### src/rtl/dcache_write_buffer_pkg.sv
// rtl/dcache_write_buffer_pkg.sv - shared widths, AXI encodings and entry type for the dcache write buffer
package dcache_write_buffer_pkg;

  localparam int LINE_W = 512;
  localparam int OFF_W  = 6;
  localparam int LA_W   = 32 - OFF_W;

  localparam logic [7:0] WLEN_LINE = 8'd15;
  localparam logic [2:0] SIZE_WORD = 3'd2;

  typedef struct packed {
    logic [31:0]       addr;
    logic [LINE_W-1:0] data;
    logic [7:0]        len;
    logic [2:0]        size;
    logic [3:0]        strb;
  } wb_entry_t;

  function automatic logic [LA_W-1:0] line_addr(input logic [31:0] addr);
    return addr[31:OFF_W];
  endfunction

endpackage

### src/rtl/dcache_write_buffer_line_addr_cam.sv
// rtl/dcache_write_buffer_line_addr_cam.sv - DEPTH-way line-address comparator with per-entry valid mask
module dcache_write_buffer_line_addr_cam
  import dcache_write_buffer_pkg::*;
#(
  parameter int DEPTH = 4
) (
  input  logic [DEPTH-1:0][LA_W-1:0] i_entry_la,
  input  logic [DEPTH-1:0]           i_mask,
  input  logic [LA_W-1:0]            i_query_la,
  output logic [DEPTH-1:0]           o_hit,
  output logic                       o_any
);

  // Per-entry compare; masked-off entries can never hit.
  always_comb begin
    o_hit = '0;
    for (int i = 0; i < DEPTH; i++) begin
      o_hit[i] = i_mask[i] && (i_entry_la[i] == i_query_la);
    end
  end

  assign o_any = |o_hit;

endmodule

### src/rtl/dcache_write_buffer.sv
// rtl/dcache_write_buffer.sv - in-order eviction/store queue between data cache and AXI write bridge
module dcache_write_buffer
  import dcache_write_buffer_pkg::*;
#(
  parameter int DEPTH = 4
) (
  input  logic              aclk,
  input  logic              aresetn,
  input  logic              c_wvalid,
  output logic              c_wready,
  input  logic [31:0]       c_waddr,
  input  logic [LINE_W-1:0] c_wdata,
  input  logic [7:0]        c_wlen,
  input  logic [2:0]        c_wsize,
  input  logic [3:0]        c_wstrb,
  input  logic [31:0]       c_raddr,
  input  logic              c_rvalid,
  output logic              r_conflict,
  output logic [31:0]       d_waddr,
  output logic [LINE_W-1:0] d_wdata,
  output logic [7:0]        d_wlen,
  output logic [2:0]        d_wsize,
  output logic [3:0]        d_wstrb,
  output logic              d_wvalid,
  input  logic              d_wready,
  output logic              wb_empty
);

  localparam int PTR_W = (DEPTH > 1) ? $clog2(DEPTH) : 1;
  localparam int CNT_W = $clog2(DEPTH + 1);
  localparam logic [CNT_W-1:0] CNT_FULL = CNT_W'(DEPTH);

  wb_entry_t        r_entry [DEPTH];
  logic [DEPTH-1:0] r_valid;
  logic [PTR_W-1:0] r_rd_ptr;
  logic [PTR_W-1:0] r_wr_ptr;
  logic [CNT_W-1:0] r_count;

  logic [DEPTH-1:0][LA_W-1:0] w_entry_la;
  logic [DEPTH-1:0]           w_full_line;
  logic [DEPTH-1:0]           w_head_1h;
  logic [DEPTH-1:0]           w_merge_mask;
  logic [DEPTH-1:0]           w_merge_hit;
  logic [DEPTH-1:0]           w_rd_hit;
  logic                       w_merge_any;
  logic                       w_rd_any;
  logic [PTR_W-1:0]           w_merge_idx;
  logic                       w_nonempty;
  logic                       w_push;
  logic                       w_merge;
  logic                       w_append;
  logic                       w_pop;
  wb_entry_t                  w_head;
  wb_entry_t                  w_new;
  logic                       w_unused_raddr_bits;

  assign w_unused_raddr_bits = ^c_raddr[OFF_W-1:0];

  assign w_nonempty = (r_count != '0);
  assign w_push     = c_wvalid & c_wready;
  assign w_merge    = w_push & (c_wlen == WLEN_LINE) & w_merge_any;
  assign w_append   = w_push & ~w_merge;
  assign w_pop      = d_wready & w_nonempty;

  assign w_new = '{addr: c_waddr, data: c_wdata, len: c_wlen, size: c_wsize, strb: c_wstrb};

  // Per-entry line address, full-line flag and head marker feeding both CAM lookups.
  always_comb begin
    w_entry_la  = '0;
    w_full_line = '0;
    w_head_1h   = '0;
    for (int i = 0; i < DEPTH; i++) begin
      w_entry_la[i]  = line_addr(r_entry[i].addr);
      w_full_line[i] = (r_entry[i].len == WLEN_LINE);
    end
    w_head_1h[r_rd_ptr] = w_nonempty;
  end

  // The head is excluded: the bridge may already have latched its data.
  assign w_merge_mask = r_valid & w_full_line & ~w_head_1h;

  dcache_write_buffer_line_addr_cam #(.DEPTH(DEPTH)) u_rd_cam (
    .i_entry_la (w_entry_la),
    .i_mask     (r_valid),
    .i_query_la (line_addr(c_raddr)),
    .o_hit      (w_rd_hit),
    .o_any      (w_rd_any)
  );

  dcache_write_buffer_line_addr_cam #(.DEPTH(DEPTH)) u_merge_cam (
    .i_entry_la (w_entry_la),
    .i_mask     (w_merge_mask),
    .i_query_la (line_addr(c_waddr)),
    .o_hit      (w_merge_hit),
    .o_any      (w_merge_any)
  );

  // Merges never create duplicate lines, so at most one bit is set; lowest index wins regardless.
  always_comb begin
    w_merge_idx = '0;
    for (int i = DEPTH - 1; i >= 0; i--) begin
      if (w_merge_hit[i]) w_merge_idx = PTR_W'(i);
    end
  end

  // Queue bookkeeping: pointers, occupancy and per-entry valid bits.
  always_ff @(posedge aclk) begin
    if (!aresetn) begin
      r_rd_ptr <= '0;
      r_wr_ptr <= '0;
      r_count  <= '0;
      r_valid  <= '0;
    end else begin
      if (w_append) begin
        r_wr_ptr           <= r_wr_ptr + 1'b1;
        r_valid[r_wr_ptr]  <= 1'b1;
      end
      if (w_pop) begin
        r_rd_ptr           <= r_rd_ptr + 1'b1;
        r_valid[r_rd_ptr]  <= 1'b0;
      end
      case ({w_append, w_pop})
        2'b10:   r_count <= r_count + 1'b1;
        2'b01:   r_count <= r_count - 1'b1;
        default: r_count <= r_count;
      endcase
    end
  end

  // Entry payload storage; a merge only refreshes data and strobe of a queued full line.
  always_ff @(posedge aclk) begin
    if (w_append) begin
      r_entry[r_wr_ptr] <= w_new;
    end else if (w_merge) begin
      r_entry[w_merge_idx].data <= c_wdata;
      r_entry[w_merge_idx].strb <= c_wstrb;
    end
  end

  assign w_head = r_entry[r_rd_ptr];

  assign c_wready   = (r_count != CNT_FULL);
  assign d_wvalid   = w_nonempty;
  assign wb_empty   = ~w_nonempty;
  assign d_waddr    = w_nonempty ? w_head.addr : '0;
  assign d_wdata    = w_nonempty ? w_head.data : '0;
  assign d_wlen     = w_nonempty ? w_head.len  : '0;
  assign d_wsize    = w_nonempty ? w_head.size : '0;
  assign d_wstrb    = w_nonempty ? w_head.strb : '0;
  assign r_conflict = c_rvalid & w_rd_any;

endmodule

### config.mk
export PLATFORM = asap7
export DESIGN_NAME = dcache_write_buffer
export DESIGN_NICKNAME = d
export VERILOG_FILES = /design/src/rtl/dcache_write_buffer_pkg.sv /design/src/rtl/dcache_write_buffer_line_addr_cam.sv /design/src/rtl/dcache_write_buffer.sv
export SDC_FILE = /design/constraint.sdc
export NUM_CORES = 2
export LEC_CHECK = 0
export ABC_CLOCK_PERIOD_IN_PS = 520
export BUFFER_PORTS_ARGS = -buffer_cell BUFx4_ASAP7_75t_R
export CAP_MARGIN = 20
export CORE_UTILIZATION = 50
export CORNER = BC
export CTS_BUF_LIST = BUFx4_ASAP7_75t_R
export DETAILED_ROUTE_END_ITERATION = 12
export GPL_ROUTABILITY_DRIVEN = 0
export PLACE_DENSITY = 0.75
export SYNTH_ARGS = -nofsm -noshare
export SYNTH_HDL_FRONTEND = slang
export SYNTH_SLANG_ARGS = --single-unit
### constraint.sdc
# times in ps, capacitances in fF
create_clock -name aclk -period 520 [get_ports aclk]
set_input_delay 26 -clock aclk [delete_from_list [all_inputs] [get_ports aclk]]
set_output_delay 26 -clock aclk [all_outputs]
set_load 2 [all_outputs]
After elaboration in Yosys (flattened, before gate mapping)

Memories as Yosys holds them, arrays and structs flattened. A register that Yosys moved wholly into a read port is not among the register bits.
Index checks and enable logic that the tools add are counted.

Register bits after elaboration: 11
Bits in writable memories: 2,236
Output and inout bits: 563
Word-level logic and storage cells: 86
Memories: 1

Memories:

| name    | words | bits a word | read ports | clocked after memory_dff | wr ports | line                      | RTL |
|---|---|---|---|---|---|---|---|
| r_entry | 4     | 559         | 5          | 1                        | 1        | dcache_write_buffer.sv:33 | `wb_entry_t r_entry [DEPTH];` |

Add/subtract/negate cells: 4
Magnitude comparators: 4
Equality and inequality tests: 16
Mux-type cells: 27
Bitwise gates (word level): 15
Reductions and logical operators: 15

Operator list:

| cell                  | number |
|---|---|
| $mux W559             | 1 |
| $reduce_or A559 Y1    | 1 |
| $mux W512             | 1 |
| $eq A26 B26 Y1        | 8 |
| $eq A8 B4 Y1 const B  | 5 |
| $mux W32              | 1 |
| $and A4 B4 Y4         | 4 |
| $mux W2               | 8 |
| $mux W4               | 4 |
| $logic_and A1 B1 Y1   | 10 |
| $mux W8               | 1 |
| $not A4 Y4            | 2 |
| $reduce_or A4 Y1      | 2 |
| $mux W1               | 7 |
| $and A1 B1 Y1         | 6 |
| $lt A2 B3 Y1 const B  | 2 |
| $pmux W3 S2           | 1 |
| $add A2 B1 Y2 const B | 2 |
| $demux W1 S2          | 2 |
| $ge A2 B1 Y1 const B  | 2 |
| $or A4 B4 Y4          | 1 |
| $add A3 B1 Y3 const B | 1 |
| $mux W3               | 1 |
| $ne A3 B3 Y1 const B  | 1 |
| other kinds (6)       | 7 |

Longest topological paths before layout

Word-level depth: 16
Gate-level depth with buffers: 14

Cells and area by module

Synthesis repeated with hierarchy kept, for this count alone.

Cell total of the unflattened synthesis: 12,070
Area total of the unflattened synthesis: 1,512.092 µm²

Modules (own cells, without submodules):

| module                            | times used | cells each | area an instance (µm²) | sequential area each (µm²) |
|---|---|---|---|---|
| dcache_write_buffer               | 1          | 11,728     | 1,469.372              | 655.808 |
| dcache_write_buffer_line_addr_cam | 2          | 171        | 21.360                 | 0.000 |

Least setup slack after synthesis

Ideal clock, no wire load.

Path kind: reg-to-reg
From: memory r_entry[1][551] in the netlist's numbering
To: memory r_entry[1][486] in the netlist's numbering
Setup time: 15.0 ps
Data arrival time: 303.6 ps
Slack: 201.4 ps
Cell stages (with the launch flop): 12
Path buffers: 3
Period minus slack after synthesis: 318.6 ps
Cells stage by stage: DFFHQNx1 XNOR2x2 OR4x1 OR5x1 OR4x1 AO32x1 AOI22x1 BUFx4f BUFx4f BUFx3 AND4x1 AO21x2

RTL lines:

| item        | line |
|---|---|
| from (decl) | dcache_write_buffer.sv:33 |

==> impl_metrics.csv <==
group,metric,value,unit
grt,grt_pass1_wl,73490,um
drt,route.detailed.drc,0,
floorplanning,die_w,59.11,um
worst_setup_path,crit_arrival,502,ps
timing,min_period_over_period,101.6,%
floorplanning,rows,211,
timing,skew,15.36,ps
finish,num-fill-cells,13700,
finish,drive_gt1_share,52.35,%
grt,overflow,0,
worst_setup_path,start_kind,"flop",
clock_tree,cts_tree,"built",
timing,max_freq,1893,MHz
clock_tree,cts_buffers,389,
floorplanning,die_area,3494,um2
drt,wire_per_inst,2.716,um
worst_setup_path,r2r_cells,13,
worst_setup_path,rr_startpoint,"r_entry[3][548]",
drt,drt_pass1_iterations,6,
floorplanning,io_pins,1159,
clock_tree,clk_pin_slew_worst_paths,14,ps
logic_synthesis,yosysTopAreaCellShare,40.21,%
logic_synthesis,synth_area_leaders,"DFFHQNx1 (40%), OA21x2 (10%), OA211x2 (8.1%)",
clock_tree,cts_root_buf,"BUFx4",
logic_synthesis,synth_nets,14190,
drt,vias_per_cell,7.903,
power_and_ir_drop,combPwrFrac,35.9,%
power_and_ir_drop,leakage,1329,nW
logic_synthesis,synth_area_leader_cell,"DFFHQNx1",
worst_setup_path,cp.required,494,ps
logic_synthesis,ys_seq_area_share,40.21,%
placed_design,placed_area,1698,um2
clock_tree,clock_path_buffers,4,
power_and_ir_drop,p_per_area,11580,nW/um2
timing,timing.final.crit_period,528.4,ps
timing,timing.final.ws_setup,-8.352,ps
power_and_ir_drop,p_seq_share,43.2,%
placed_design,post-dp-hpwl,29810,um
logic_synthesis,yosys_warnings,1,
grt,grt_pass1_vias,129100,
logic_synthesis,ys_ff_latch,2249,
timing,max_slew.worst_pin.slew,408.6,ps
worst_setup_path,critPathKind,"flop to primary output",
finish,diodes,0,
drt,ant_nets,0,
placed_design,portBuffers,1152,
finish,fin_area,2133,um2
power_and_ir_drop,p_int,17.31,mW
outcome,violations,"max-slew violations, negative setup slack",
hold_path,hp-class,"input port to flop",
hold_path,min_path_cells,9,
power_and_ir_drop,switchingPower,7.388,mW
power_and_ir_drop,ir_drop,3704,uV
power_and_ir_drop,clockPowerShare,20.9,%
drt,num_vias,159000,
placed_design,dpl_worst_slack,88.24,ps
drt,routed_wl,54630,um
finish,fin_nets,19840,
clock_tree,post-cts-setup-buffer-count,0,
timing,finalSetupViolations,7,
floorplanning,core_area,3252,um2
worst_setup_path,critPathMaxFanout,100,
finish,syn_to_final_growth,30.77,%
grt,track_usage,16.47,%
hold_path,worstHoldStart,"c_wlen[5]",
run,max_cap_violations,0,
clock_tree,htreeDepth,5,
worst_setup_path,critPathCaptureType,"primary output",
timing,hold_ws,11.23,ps
floorplanning,dieHeight,59.11,um
timing,hold_viol,0,
timing,slew_headroom,-27.70,%
logic_synthesis,syn_inst,13590,
floorplanning,initial_core_util,50.15,%
logic_synthesis,netlist_area,1631,um2
logic_synthesis,ys_types,40,
clock_tree,clkSinkCount,2249,
grt,grt_max_degree,149,
drt,first_iter_violations,4182,
clock_tree,insertion_delay,125,ps
outcome,outcome,"finished with violations",
timing,drv_slew,128,
power_and_ir_drop,swShare,29.91,%
logic_synthesis,avgSynthCellArea,0.1200,um2
power groups by stage:
stage / Sequential (mW) / Clock (mW) / Combinational [mW]
floorplan: 10.7 / 0 / 6.00
global placement: 10.8 / 0 / 7.37
detailed placement: 10.8 / 0 / 7.40
CTS: 10.6 / 5.09 / 8.14
global route: 10.7 / 5.35 / 9.13
finish: 10.7 / 5.17 / 8.87
stage by stage:
step	cells	util, %	TNS, ps	power [mW]
after CTS	18010	60.88	0	23.85
after global routing	20110	65.59	-83.65	25.22
after detailed placement	14390	52.23	0	18.23
after global placement	14390	52.23	0	18.18
final	20110	65.59	-34.67	24.70
after floorplan	13590	-	0	16.70
synthesized netlist by cell type (all sizes together):
| library cell | number |
|---|---|
| AND4 | 538 |
| XNOR2 | 92 |
| OR3 | 529 |
| AO22 | 20 |
| AO21 | 1202 |
| OR4 | 569 |
| OA222 | 1 |
| DFFHQN | 2249 |
| AO221 | 20 |
| OR2 | 12 |
| OA211 | 1130 |
| NOR3 | 3 |
| OAI21 | 1 |
| INV | 2262 |
| NAND2 | 1146 |
| AOI22 | 8 |
| AND2 | 21 |
| AND5 | 11 |
| XOR2 | 35 |
| AND3 | 700 |
| NAND3 | 7 |
| BUF | 1338 |
| AOI21 | 21 |
| AO222 | 3 |
| OA22 | 8 |
| OA21 | 1597 |
| OAI22 | 22 |
| NOR2 | 20 |
| AO32 | 3 |
| OR5 | 22 |
critical path, stage by stage (launching register included):
cell and delay (ps):
DFFHQNx3 105, BUFx24 54, OA211x2 65, OA21x2 20
BUFx4 21
sequential cells by signal, summed over array words and instances (netlist names), named ones only:
signal and cells:
r_wr_ptr 2, r_entry 2236, r_valid 4, r_rd_ptr 2
r_count 3
what timing repair did:
item / 4_1_cts / 5_1_grt
hold endpoints to repair: 2249 / 1151
gates resized for setup: 0 / 0
hold buffers: 3003 / 2101
path summary, 6_finish.rpt:
| check | endpoint | slack [ps] |
|---|---|---|
| worst max register to register | r_entry[0][235] | 34 |
| worst min-delay path | r_entry[2][12] | 11 |
| worst max-delay path | d_wdata[350] | -8 |
| worst min register to register | r_entry[1][8] | 41 |
area by class of cell:
cell class / instances / area (um2) / share of cell area (%)
flip-flops and latches: 2249 / 655.9 / 30.75
inverters: 2262 / 99.00 / 4.642
multi-input cells: 7741 / 767.5 / 35.99
clock buffers: 578 / 58.99 / 2.766
repair buffers: 6603 / 529.6 / 24.83
well taps: 635 / 18.52 / 0.8682
clock inverters: 46 / 3.266 / 0.1531
layout by cell type (no fill, tap or decap), types with 87 or more instances in the layout:
| cell | netlist | final |
|---|---|---|
| AND3x1 | 700 | 700 |
| AND4x1 | 538 | 538 |
| AO21x1 | 1141 | 1140 |
| BUFx2 | 909 | 5104 |
| BUFx3 | 332 | 208 |
| BUFx4 | 0 | 1730 |
| BUFx6f | 55 | 134 |
| DFFHQNx1 | 2249 | 2246 |
| INVx1 | 2261 | 2259 |
| NAND2x1 | 1146 | 1144 |
| OA211x2 | 1130 | 1130 |
| OA21x2 | 1597 | 1597 |
| OR3x1 | 529 | 529 |
| OR4x1 | 569 | 569 |
| XNOR2x2 | 87 | 87 |
routing by layer:
metal	vias up	global-route usage, %	wire length (um)
M1	57540	-	-
M2	81690	36.21	15590
M3	17160	33.39	26400
M4	2473	6.583	10090
M5	99	4.286	2422
M6	16	0.07727	89
M7	-	0.06767	29
logic make-up (layout without fill, tap and decap cells):
group / Yosys count / count (layout) / synth area share [%]
AO/OA/AOI/OAI: 4036 / 4036 / 25.48
XOR/XNOR: 127 / 127 / 1.253
buffers and inverters: 3600 / 9489 / 12.75
flip-flops: 2249 / 2249 / 40.21
AND/OR/NAND/NOR: 3578 / 3578 / 20.31
Power figures use the tool's default switching activity.
